## src/rtl/vedic_mul32_seq.sv

```systemverilog
// Sequential 32x32 unsigned multiplier: one vedic_16x16 core is time-shared over
// four partial products that are accumulated into a 64-bit result.

module vedic_8x8 (
  input  logic [7:0]  a,
  input  logic [7:0]  b,
  output logic [15:0] p
);
  logic [7:0] ll, lh, hl, hh;
  logic [8:0] mid;

  assign ll  = {4'b0, a[3:0]} * {4'b0, b[3:0]};
  assign lh  = {4'b0, a[3:0]} * {4'b0, b[7:4]};
  assign hl  = {4'b0, a[7:4]} * {4'b0, b[3:0]};
  assign hh  = {4'b0, a[7:4]} * {4'b0, b[7:4]};
  // Vertical/crosswise: the two cross products share one column weight.
  assign mid = {1'b0, lh} + {1'b0, hl};
  assign p   = {8'b0, ll} + {3'b0, mid, 4'b0} + {hh, 8'b0};
endmodule

module vedic_16x16 (
  input  logic [15:0] a,
  input  logic [15:0] b,
  output logic [31:0] p
);
  logic [15:0] ll, lh, hl, hh;
  logic [16:0] mid;

  vedic_8x8 u_ll (.a(a[7:0]),  .b(b[7:0]),  .p(ll));
  vedic_8x8 u_lh (.a(a[7:0]),  .b(b[15:8]), .p(lh));
  vedic_8x8 u_hl (.a(a[15:8]), .b(b[7:0]),  .p(hl));
  vedic_8x8 u_hh (.a(a[15:8]), .b(b[15:8]), .p(hh));

  assign mid = {1'b0, lh} + {1'b0, hl};
  assign p   = {16'b0, ll} + {7'b0, mid, 8'b0} + {hh, 16'b0};
endmodule

module vedic_mul32_seq #(
  parameter int REG_PP = 0
) (
  input  logic        clk,
  input  logic        rst_n,
  input  logic [31:0] a,
  input  logic [31:0] b,
  input  logic        in_valid,
  output logic        in_ready,
  output logic [63:0] y,
  output logic        out_valid,
  input  logic        out_ready,
  output logic        busy
);
  // Handshakes: a transfer happens on a rising edge where valid && ready are both
  // high; valid never depends on ready, and in_ready/out_valid decode the state only.
  typedef enum logic [1:0] {
    IDLE  = 2'd0,
    MUL   = 2'd1,
    DRAIN = 2'd2,
    DONE  = 2'd3
  } state_t;

  state_t      state;
  logic [31:0] ar, br;
  logic [1:0]  cnt;
  logic [63:0] acc;
  logic [15:0] op_a, op_b;
  logic [31:0] pp;
  logic [31:0] pp_q;
  logic        pp_v;
  logic [1:0]  pp_sh;

  // Step 0: lo*lo, 1: lo*hi, 2: hi*lo, 3: hi*hi (a-half first).
  assign op_a = cnt[1] ? ar[31:16] : ar[15:0];
  assign op_b = cnt[0] ? br[31:16] : br[15:0];

  vedic_16x16 u_core (.a(op_a), .b(op_b), .p(pp));

  function automatic logic [63:0] align(input logic [31:0] prod, input logic [1:0] step);
    case (step)
      2'd0:    align = {32'b0, prod};
      2'd3:    align = {prod, 32'b0};
      default: align = {16'b0, prod, 16'b0};
    endcase
  endfunction

  always_ff @(posedge clk or negedge rst_n) begin
    if (!rst_n) begin
      state <= IDLE;
      ar    <= '0;
      br    <= '0;
      cnt   <= '0;
      acc   <= '0;
      pp_q  <= '0;
      pp_v  <= 1'b0;
      pp_sh <= '0;
    end else begin
      case (state)
        IDLE: begin
          pp_v <= 1'b0;
          if (in_valid) begin
            ar    <= a;
            br    <= b;
            acc   <= '0;
            cnt   <= '0;
            state <= MUL;
          end
        end
        MUL: begin
          cnt <= cnt + 2'd1;
          if (REG_PP != 0) begin
            pp_q  <= pp;
            pp_v  <= 1'b1;
            pp_sh <= cnt;
            if (pp_v) acc <= acc + align(pp_q, pp_sh);
          end else begin
            acc <= acc + align(pp, cnt);
          end
          if (cnt == 2'd3) state <= (REG_PP != 0) ? DRAIN : DONE;
        end
        DRAIN: begin
          if (pp_v) acc <= acc + align(pp_q, pp_sh);
          pp_v  <= 1'b0;
          state <= DONE;
        end
        DONE: begin
          if (out_ready) state <= IDLE;
        end
        default: state <= IDLE;
      endcase
    end
  end

  assign in_ready  = (state == IDLE);
  assign out_valid = (state == DONE);
  assign busy      = (state == MUL) || (state == DRAIN);
  assign y         = acc;
endmodule

```

## config.mk

```make
export PLATFORM = asap7
export DESIGN_NAME = vedic_mul32_seq
export DESIGN_NICKNAME = d
export VERILOG_FILES = /design/src/rtl/vedic_mul32_seq.sv
export SDC_FILE = /design/constraint.sdc
export NUM_CORES = 1
export LEC_CHECK = 0
export ABC_AREA = 1
export BUFFER_PORTS_ARGS = -buffer_cell BUFx2_ASAP7_75t_R
export CAP_MARGIN = 40
export CORE_UTILIZATION = 49
export CORNER = TC
export CTS_CLUSTER_SIZE = 40
export DETAILED_ROUTE_END_ITERATION = 8
export MAX_ROUTING_LAYER = M5
export PLACE_DENSITY = 0.68
export SETUP_SLACK_MARGIN = 15.0
export SYNTH_ARGS = -nofsm -noshare
export SYNTH_HDL_FRONTEND = slang
export SYNTH_SLANG_ARGS = --single-unit
```

## constraint.sdc

```tcl
# times in ps, capacitances in fF
create_clock -name clk -period 1780 [get_ports clk]
set_input_delay 356 -clock clk [delete_from_list [all_inputs] [get_ports clk]]
set_output_delay 356 -clock clk [all_outputs]
set_load 2 [all_outputs]
```

==> results of run 1 <==
-- final cells by class --
class / count / area (µm²)
sequential: 132 / 50.0
multi-input combinational: 2419 / 271
tie: 132 / 5.77
tap: 248 / 7.23
timing repair buffer: 160 / 12.2
inverter: 581 / 25.6
clock inverter: 8 / 0.933
clock buffer: 23 / 6.50
fill: 4094 / 338
-- sequential cells by signal (all words and copies together) (netlist names) --
name and flops:
state 2, cnt 2, y 64, br 32, ar 32
-- Yosys cell counts (2+ instances only) --
master,n
AOI211x1,2
AO221x1,5
BUFx6f,5
BUFx12f,2
AND3x1,66
AO21x1,219
FAx1,151
INVx1,570
NOR2x1,476
AND4x1,3
AO22x1,11
OR3x1,20
BUFx2,80
MAJx2,10
OR2x2,28
NAND2x1,286
NOR2x2,13
XOR2x2,224
NOR3x1,11
OAI21x1,243
DFFASRHQNx1,132
INVx2,10
OAI22x1,16
AOI22x1,9
AO32x1,50
NAND3x1,39
OA21x2,48
AOI21x1,222
XNOR2x2,20
NAND2x2,10
AND2x2,231
-- cells by family (layout without fill, tap and decap cells) --
| group | after synthesis | count (layout) | share of synthesized area |
|---|---|---|---|
| simple gates | 1187 | 1187 | 0.308 |
| fa+ha+maj | 161 | 161 | 0.0908 |
| flops | 132 | 132 | 0.141 |
| xor+xnor | 244 | 244 | 0.111 |
| buf+inv | 670 | 772 | 0.0929 |
| compound gates | 827 | 827 | 0.256 |
| other cells | 1 | 132 | 0.000124 |
-- metal layers --
metal  vias up  wire (µm)  GRT usage  part of all wire
M3        1382       4170      0.255              0.52
M1       10100          -          -                 -
M2       14600       3030      0.276              0.37
M4         119        678     0.0201             0.084
M5           0        210     0.0255             0.026
M7           -          0          -                 0
M6           0          0          -                 0
-- final timing paths --
kind / startpoint / end / cells after the start
worst min-delay path: y[36] / y[36] / 1
max in group asynchronous: rst_n / ar[26] / 2
worst max register to register: cnt[0] / y[49] / 47
min in group asynchronous: rst_n / y[36] / 1
worst min register to register: y[36] / y[36] / 1
worst max-delay path: cnt[0] / y[49] / 47
-- per-stage QoR --
step | setup slack, ps | utilization | cell area, µm² | hold slack [ps]
2_1_floorplan | 248 | - | 360 | 55.9
3_3_place_gp | 135 | 0.518 | 372 | 58.0
3_5_place_dp | 118 | 0.518 | 372 | 58.1
4_1_cts | 107 | 0.529 | 379 | 58.0
5_1_grt | 24.4 | 0.529 | 379 | 59.1
6_report | 106 | 0.529 | 379 | 57.8
==> summary.md, run 1 <==
The worst setup path is captured at a flop. Across the run, the number of max-cap violations was 0. Time the final worst path needs with I/O delays and setup: 1674 ps.

By area the synthesized netlist is led by DFFASRHQNx1, NOR2x1, XOR2x2. The congestion estimate from routability-driven global placement came to 0.713. CTS saw 132 sinks. Row generation in the floorplan step produced 99 rows. For this run, the slowest stage of the critical path takes 107 ps. The number of storage elements in the synthesis netlist was 132; the starting utilization of the core area was 0.493. The global-route wire length before repair is 12.6 mm, and the die boundary width is 28.9 µm.

The antenna violation net count after detailed routing is 0, and the global router's overall resource usage is 0.155. STA classifies the critical path startpoint as a flop. Family with the most delay on the worst path: adder cells. The run gives 2 as the worst-case clock buffer depth. The category of the most critical setup path was flop to flop. The overall die area came out at 834 µm². Across all register-to-register paths, the minimum setup slack is 106 ps. Detailed placement ended at an HPWL of 6.79 mm. Distinct cell type count of the synthesized netlist: 41. Wires add up to 8.08 mm. Cell with the biggest individual delay on the critical path: DFFASRHQNx1. For the pin with the worst max-slew slack, the measured transition is 250 ps. The library cell used most frequently in the layout, excluding fill and tap cells, is INVx1.

Derived from the worst setup path, the maximum achievable clock frequency is 597 MHz. Counting tap cells, the placed design contains a total of 3672 instances. Gates resized during post-CTS repair numbered 0. Detailed routing inserted a total of 26200 vias.

The critical path arrival came out at 1733 ps. The layout net count was 3662; the max-slew violation count was 0. The number of input and output port buffers inserted is 134. The total number of H-tree levels is 4, and the source-to-sink clock delay at the later pin of the worst-skew pair is 92 ps.

The run gives 5 as the first-pass iteration count of the detailed router. Data on the critical path is required at its endpoint by 1839 ps. The synthesized design spends more area on one cell type than any other, namely DFFASRHQNx1.

The clock arrives with 18.4 ps of skew. The layout cell share with drive strength beyond 1 was 0.229; the post-route fraction of the period consumed by the critical path was 0.941. The tools report the number of instances in the synthesized netlist as 3222. The tools report the count of final setup violators as 0.

Sum of negative setup slack: 0 ps. Count of synthesis-stage warnings from yosys: 1. Clock tree synthesis inserted a total of 17 buffers. Setup repair after global routing left no endpoint under its margin.

Relative to the synthesized area, the layout overhead comes to 7.15%. The region available for standard cell placement spans 717 µm². In this run the cell area of the synthesized design comes to 354 µm². The per-instance average area after synthesis works out to 0.110 µm². 0 antenna diodes ended up in the layout.

The vertical die dimension was 28.9 µm. In this run, the number of DRC markers left after iteration 0 of detailed routing was 486. TritonCTS built the clock tree. The proportion of netlist area held by the largest area contributor came out at 0.141. Leaving out fill and tap cells, the most frequent cells in the layout are INVx1, NOR2x1, NAND2x1.

In this run the post-CTS setup repair buffer count came out at 0. In this run, post-CTS hold repair placed 0 buffers. In the synthesized netlist the dominant register cell turns out to be DFFASRHQNx1. The root buffer cell chosen for the clock tree is BUFx8.

The share of flip-flops with an asynchronous set or reset is 1.00, and the per-cell routed wire length is 2.18 µm. The min-delay analysis places its worst path in the category flop to flop. Among the stages of the critical path, the cell type that occurs most often is INVx1. The max-slew headroom at the worst pin is 0.220. The final hold violation count was 0. The tools report the sequential cell area fraction in the yosys report as 0.141. After detailed routing, the number of remaining DRC violations is 0.

The I/O pin count is 135. The critical path contains buffers and inverters numbering 10 combined. Clock-pin slew was measured on the worst setup and hold paths at 14 ps. The run finished with clean final reports. For this run, the number of standard cells in the final layout without fillers is 3703. The detailed-route vias per instance is 7.08, and the worst-path maximum fanout is 19. The tools report the pin count of the biggest net entering global routing as 104. The tools report the via count of the first global-routing pass as 24000. Global routing finished with a remaining overflow of 0.
Power of run 1 is not shown: default switching activity piles up to over one toggle a cycle in this logic, so the estimate is an artifact.
==> run 2, diff against run 1 <==
--- a/config.mk
+++ b/config.mk
@@ -8,12 +8,12 @@
 export ABC_AREA = 1
 export BUFFER_PORTS_ARGS = -buffer_cell BUFx2_ASAP7_75t_R
 export CAP_MARGIN = 40
-export CORE_UTILIZATION = 49
+export CORE_UTILIZATION = 33
 export CORNER = TC
 export CTS_CLUSTER_SIZE = 40
 export DETAILED_ROUTE_END_ITERATION = 8
 export MAX_ROUTING_LAYER = M5
-export PLACE_DENSITY = 0.68
+export PLACE_DENSITY = 0.5
 export SETUP_SLACK_MARGIN = 15.0
 export SYNTH_ARGS = -nofsm -noshare
 export SYNTH_HDL_FRONTEND = slang
==> run 2 against run 1 <==
Sequential cell count stayed put; clock skew is 4.3 ps lower; via count hardly changed; design area is 0.57% higher; cell count is 1.5% higher; setup slack worse by 3.1 ps; highest routed layer unchanged.
==> summary.md, run 2 (synthesis results as in run 1) <==
The tools report the antenna violation net count after detailed routing as 0 (unchanged). The count of final setup violators is 0 (unchanged), and the detailed-route vias per instance is 6.98 (was 7.08). For the global router's overall resource usage, the log shows 0.119 (was 0.155).

The I/O pin count is 135 (unchanged), and the number of input and output port buffers inserted is 134 (unchanged). Leading cell types in the layout, fill and taps excluded: INVx1, NOR2x1, NAND2x1 (unchanged). Most numerous cell on the critical path: INVx1 (unchanged). The tools report the final routed DRC violation total as 0 (unchanged). The die boundary width came out at 34.7 µm (was 28.9 µm). The vertical die dimension came out at 34.7 µm (was 28.9 µm).

Number of violations reported at the end of detailed-routing iteration 0: 525 (was 486). The logs give 0.179 (was 0.220) for the max-slew headroom at the worst pin and 0 (unchanged) for the total of cells resized after clock tree synthesis. The sum of negative setup slack was 0 ps (unchanged); the area overhead of the layout relative to synthesis was 7.75% (was 7.15%). The kind of end point of the critical path is a flop (unchanged).

The total number of H-tree levels was 4 (unchanged); the aggregate routed wire length was 9.05 mm (was 8.08 mm). The buffering stage count on the worst path with inverters included came out at 10 (unchanged). The total CTS buffers was 17 (unchanged). The depth of the worst register-to-register path came out at 47 (unchanged). The per-cell routed wire length was 2.41 µm (was 2.18 µm). The tools report the root cell of the clock tree as BUFx8 (unchanged). The logs give 1060 µm² (was 717 µm²) for the area of the placeable core and 2 (unchanged) for the worst-case clock buffer depth.

Number of cell rows: 120 (was 99). The tools report the post-CTS setup buffer count as 0 (unchanged). Register clock-pin slew on the reported worst setup and hold paths: 13 ps (was 14 ps). The detailed-placement wirelength estimate was 7.55 mm (was 6.79 mm); the final hold violation count was 0 (unchanged). The number of cells on the worst hold path was 1 (unchanged); the source-to-sink clock delay at the later pin of the worst-skew pair was 90 ps (was 92 ps). Required time of the worst setup path: 1842 ps (was 1839 ps). The worst stage delay on the critical path was 103 ps (was 107 ps). The category of the most critical setup path is flop to flop (unchanged).

Worst-path maximum fanout: 16 (was 19). For the total clock sinks, the log shows 132 (unchanged). The starting utilization of the core area came out at 0.334 (was 0.493). The flow ran to the end, and the final reports show no timing, DRC or antenna violations. Critical path arrival: 1739 ps (was 1733 ps). Overall die area: 1210 µm² (was 834 µm²).

The most common cell after layout, fill and taps aside is INVx1 (unchanged). The number of hold-repair buffers added at the cts stage came out at 0 (unchanged). Number of flip-flops under the largest register name: 64 (unchanged). Setup repair after global routing left no endpoint under its margin. The first-pass iteration count of the detailed router was 4 (was 5); the weighted congestion reported at the end of routability-driven placement was 0.680 (was 0.713). The time the final worst path needs with I/O delays and setup works out to 1677 ps (was 1674 ps). The post-route fraction of the period consumed by the critical path works out to 0.942 (was 0.941). The slew at the pin closest to its max-slew limit was 263 ps (was 250 ps); the post-layout instance area was 381 µm² (was 379 µm²). The layout cell share with drive strength beyond 1 is 0.230 (was 0.229). TritonCTS built the clock tree. The layout net count was 3666 (was 3662).

The cell with the biggest individual delay on the critical path was DFFASRHQNx1 (unchanged). The run gives 111 (was 104) as the pin count of the biggest net entering global routing. Critical path startpoint category: a flop (unchanged). The run gives 23700 (was 24000) as the via count of the first global-routing pass. The family with the most delay on the worst path is adder cells (unchanged). The instance count on the critical path was 47 (unchanged).

The worst min-delay path class was flop to flop (unchanged). Instance area at placement: 374 µm² (was 372 µm²). The maximum frequency from static timing analysis was 596 MHz (was 597 MHz). The total congestion overflow after global routing is 0 (unchanged). The global-route wire length before repair was 13.6 mm (was 12.6 mm); the max-slew violation count was 0 (unchanged). The tools report the max-cap check violation count as 0 (unchanged). The tools report the routed via count as 26200 (about the same). The logs give 14.1 ps (was 18.4 ps) for the worst clock skew on the final layout and 0 (unchanged) for the antenna cell count.
run 2: worst paths after layout:
kind	start	endpoint	slack [ps]
max	cnt[1]	y[54]	103
min in group asynchronous	rst_n	y[62]	290
max in group asynchronous	rst_n	ar[15]	1294
min	y[48]	y[48]	58
min reg2reg	y[48]	y[48]	58
max reg2reg	cnt[1]	y[54]	103
run 2: worst register-to-register path, delay by kind of cell, from the launching register on:
family / cells / stage delay (ps)
xor+xnor: 5 / 206
fa+ha+maj: 9 / 461
compound gates: 16 / 422
flops: 1 / 103
buf+inv: 10 / 262
simple gates: 7 / 199
run 2: per-stage QoR:
stage | util | hold slack [ps] | instances | setup WS (ps)
after floorplan | - | 55.9 | 3353 | 248
after global placement | 0.353 | 58.0 | 3727 | 104
after detailed placement | 0.353 | 58.3 | 3727 | 88.4
after CTS | 0.360 | 58.4 | 3758 | 80.8
after global routing | 0.360 | 60.1 | 3760 | 24.1
final | 0.360 | 58.3 | 3760 | 103
run 2: layout make-up:
| class | instances | area [µm²] |
|---|---|---|
| tap | 301 | 8.78 |
| clock buffer | 24 | 6.71 |
| sequential | 132 | 50.0 |
| multi-input combinational | 2419 | 271 |
| clock inverter | 7 | 0.685 |
| inverter | 581 | 25.6 |
| tie | 132 | 5.77 |
| fill | 5593 | 677 |
| timing repair buffer | 164 | 12.8 |
run 2: routing by layer:
metal / wire length (µm) / GRT usage / vias up
M3: 4590 / 0.191 / 986
M7: 0 / - / -
M2: 3810 / 0.223 / 15000
M5: 140 / 0.0121 / 0
M4: 508 / 0.0152 / 106
M6: 0 / - / 0
M1: - / - / 10200
Power of run 2 is left out for the same reason.
==> run 3, diff against run 2 <==
--- a/config.mk
+++ b/config.mk
@@ -5,7 +5,6 @@
 export SDC_FILE = /design/constraint.sdc
 export NUM_CORES = 1
 export LEC_CHECK = 0
-export ABC_AREA = 1
 export BUFFER_PORTS_ARGS = -buffer_cell BUFx2_ASAP7_75t_R
 export CAP_MARGIN = 40
 export CORE_UTILIZATION = 33
==> run 3 against run 2 <==
First-iteration DRC count rose by 6.5%; clock-buffer cell count fell by 7; clock skew rose by 9.3 ps; register-to-register slack got worse by 42 ps; via count rose by 4.1%; global-route usage rose by 0.57 points; utilization rose by 0.83 points; worst hold slack improved by 8.2 ps; synthesized cell count fell by 8.8%; critical path depth rose by 3; area after synthesis fell by 0.14%; critical endpoint is now y[60].
==> summary.md, run 3 <==
The run finished with clean final reports. The critical path startpoint category is a flop (unchanged). The routed via count is 27300 (was 26200). The number of violations reported at the end of detailed-routing iteration 0 was 559 (was 525).

The per-cell routed wire length is 2.75 µm (was 2.41 µm), and the max-cap check violation count is 0 (unchanged). The pin count of the biggest net entering global routing is 78 (was 111), and the total number of H-tree levels is 4 (unchanged). The logs give 4.09 mm (was 3.81 mm) for the detailed-routing wirelength on M2 and 529 µm (was 508 µm) for the M4 layer wire length in the routed design. The run gives 0 (unchanged) as the antenna cell count. The die boundary width was 34.7 µm (about the same); the max-slew violation count was 0 (unchanged). The layout cell share with drive strength beyond 1 is 0.427 (was 0.230). Count of final setup violators: 0 (unchanged). Most instantiated library cell after synthesis: AND2x2 (was INVx1).

For the source-to-sink clock delay at the later pin of the worst-skew pair, the log shows 97 ps (was 90 ps). The share of flip-flops with an asynchronous set or reset came out at 1.00 (unchanged). The run gives 1210 µm² (about the same) as the overall die area. The final hold violation count was 0 (unchanged); the final routed DRC violation total was 0 (unchanged).

The number of storage elements in the synthesis netlist is 132 (unchanged). The root cell of the clock tree is BUFx8 (unchanged). The detailed-route vias per instance was 7.72 (was 6.98); the sequential cell area fraction in the yosys report was 0.142 (was 0.141). The number of input and output port buffers inserted is 134 (unchanged). Leading cell types in the layout, fill and taps excluded: AND2x2, INVx1, XNOR2x2 (was INVx1, NOR2x1, NAND2x1). The logs give 0.334 (about the same) for the starting utilization of the core area and 0 (unchanged) for the antenna violation net count after detailed routing.

The first-pass iteration count of the detailed router came out at 4 (unchanged). The cell with the biggest individual delay on the critical path is DFFASRHQNx1 (unchanged). The global-route wire length before repair was 14.3 mm (was 13.6 mm).

For the least setup slack across all paths after layout, the log shows 61.0 ps (was 103 ps). The tools report the worst-case hold slack as 66.6 ps (was 58.3 ps). For the maximum frequency from static timing analysis, the log shows 582 MHz (was 596 MHz). The most numerous cell on the critical path is FAx1 (was INVx1). Setup repair after global routing could not meet its margin everywhere.

The worst min-delay path class was flop to flop (unchanged). The total clock sinks is 132 (unchanged). Synth cell count leaders: AND2x2, INVx1, XNOR2x2 (was INVx1, NOR2x1, NAND2x1).

The time the final worst path needs with I/O delays and setup is 1719 ps (was 1677 ps), and the total congestion overflow after global routing is 0 (unchanged). The weighted congestion reported at the end of routability-driven placement came out at 0.639 (was 0.680). For the layout net count, the log shows 3442 (was 3666). The sum of negative setup slack is 0 ps (unchanged). The number of cell rows was 120 (unchanged); the area of the mapped netlist was 353 µm² (was 354 µm²). The required time of the worst setup path is 1837 ps (was 1842 ps).

The aggregate routed wire length was 9.74 mm (was 9.05 mm). The worst-path maximum fanout came out at 7 (was 16). Area overhead of the layout relative to synthesis: 10.4% (was 7.75%). Dominant cells by area after synthesis: DFFASRHQNx1, XNOR2x2, FAx1 (was DFFASRHQNx1, NOR2x1, XOR2x2).

The proportion of netlist area held by the largest area contributor came out at 0.142 (was 0.141). The worst clock skew on the final layout came out at 23.4 ps (was 14.1 ps). The area of the placeable core was 1060 µm² (unchanged); the number of hold-repair buffers added at the cts stage was 0 (unchanged). The most common cell after layout, fill and taps aside is AND2x2 (was INVx1).

The detailed-placement wirelength estimate was 7.81 mm (was 7.55 mm). Most common flop cell mapped by yosys: DFFASRHQNx1 (unchanged). The run gives 0.124 (was 0.119) as the global router's overall resource usage. The critical path arrival was 1776 ps (was 1739 ps); the post-route fraction of the period consumed by the critical path was 0.966 (was 0.942). The run gives 2 (unchanged) as the worst-case clock buffer depth. The via count of the first global-routing pass was 24000 (was 23700); the worst slack at placement was -7.59 ps (was 88.4 ps). The worst stage delay on the critical path works out to 72 ps (was 103 ps). The logs give 0.121 (was 0.179) for the max-slew headroom at the worst pin and 17 (unchanged) for the total CTS buffers. The tools report the kind of end point of the critical path as a flop (unchanged). Core occupancy in the finished layout: 0.369 (was 0.360). The biggest area consumer among synthesized cells is DFFASRHQNx1 (unchanged).

The number of flip-flops under the largest register name is 64 (unchanged), and the per-instance average area after synthesis is 0.120 µm² (was 0.110 µm²). The vertical die dimension is 34.7 µm (about the same). The tools report the I/O pin count as 135 (unchanged). The category of the most critical setup path was flop to flop (unchanged).

TritonCTS built the clock tree. The count of synthesis-stage warnings from yosys is 1 (unchanged). The register clock-pin slew on the reported worst setup and hold paths is 15 ps (was 13 ps), and the slew at the pin closest to its max-slew limit is 281 ps (was 263 ps). Distinct cell type count of the synthesized netlist: 51 (was 41). The run gives 2940 (was 3222) as the number of instances in the synthesized netlist.

The tools report the total length of routed M3 wires as 5.02 mm (was 4.59 mm).
==> run 3: cell types whose count changed after synthesis, moves of 54 or more <==
cell / previous run / this run
NOR2x1: 476 / 127
INVx1: 570 / 302
XNOR2x2: 20 / 274
OAI21x1: 243 / 81
XOR2x2: 224 / 64
AOI21x1: 222 / 68
NAND2x1: 286 / 160
AND3x1: 66 / 153
MAJx2: 10 / 96
OR2x2: 28 / 110
AND2x2: 231 / 306
OR3x1: 20 / 90
OA211x2: 0 / 65
BUFx2: 80 / 134
==> run 3: timing repair <==
action	4_1_cts	5_1_grt
gates resized for setup	9	31
cloned	0	3
endpoints found under the setup margin	15	21
pin swaps	7	49
setup buffers	12	44
==> run 3: path summary, 6_finish.rpt <==
path,from,end,slack (ps),depth (start not counted)
max,cnt[1],y[60],61,50
min,y[56],y[56],67,1
max reg2reg,cnt[1],y[60],61,50
min reg2reg,y[56],y[56],67,1
max in group asynchronous,rst_n,y[32],1308,2
min in group asynchronous,rst_n,br[3],285,1
==> run 3: worst max-delay path: cells and delay by family (launching register included) <==
kind                       cells  cell delay (ps)
adders and majority gates      8              353
DFF                            1               72
buffers and inverters          6              131
AOI/OAI and AO/OA             18              566
and+or+nand+nor               13              375
xor gates and xnor gates       5              170
==> run 3: cells by family after synthesis <==
group,share of synthesized area
other cells,0.000124
fa+ha+maj,0.123
compound gates,0.231
buf+inv,0.0689
xor+xnor,0.157
simple gates,0.279
flops,0.142
==> run 3: per-layer routing <==
layer / GRT usage / part of all wire / up-vias
M6: - / 0 / 0
M5: 0.00911 / 0.0099 / 0
M2: 0.233 / 0.42 / 16000
M4: 0.0145 / 0.054 / 103
M1: - / - / 10100
M7: - / 0 / -
M3: 0.204 / 0.52 / 1104
==> run 3: area by class of cell <==
type,count,area (µm²)
Clock buffer,17,5.31
Clock inverter,15,2.11
Fill cell,5498,668
Inverter,304,13.4
Multi-Input combinational cell,2357,280
Sequential cell,132,50.0
Tap cell,301,8.78
Tie cell,132,5.77
Timing Repair Buffer,279,25.1
==> run 3: metrics by stage <==
step / cell area [µm²] / cells
floorplan: 359 / 3071
global placement: 374 / 3442
detailed placement: 376 / 3446
CTS: 385 / 3490
global route: 390 / 3537
finish: 390 / 3537
Power of run 3 is left out for the same reason.
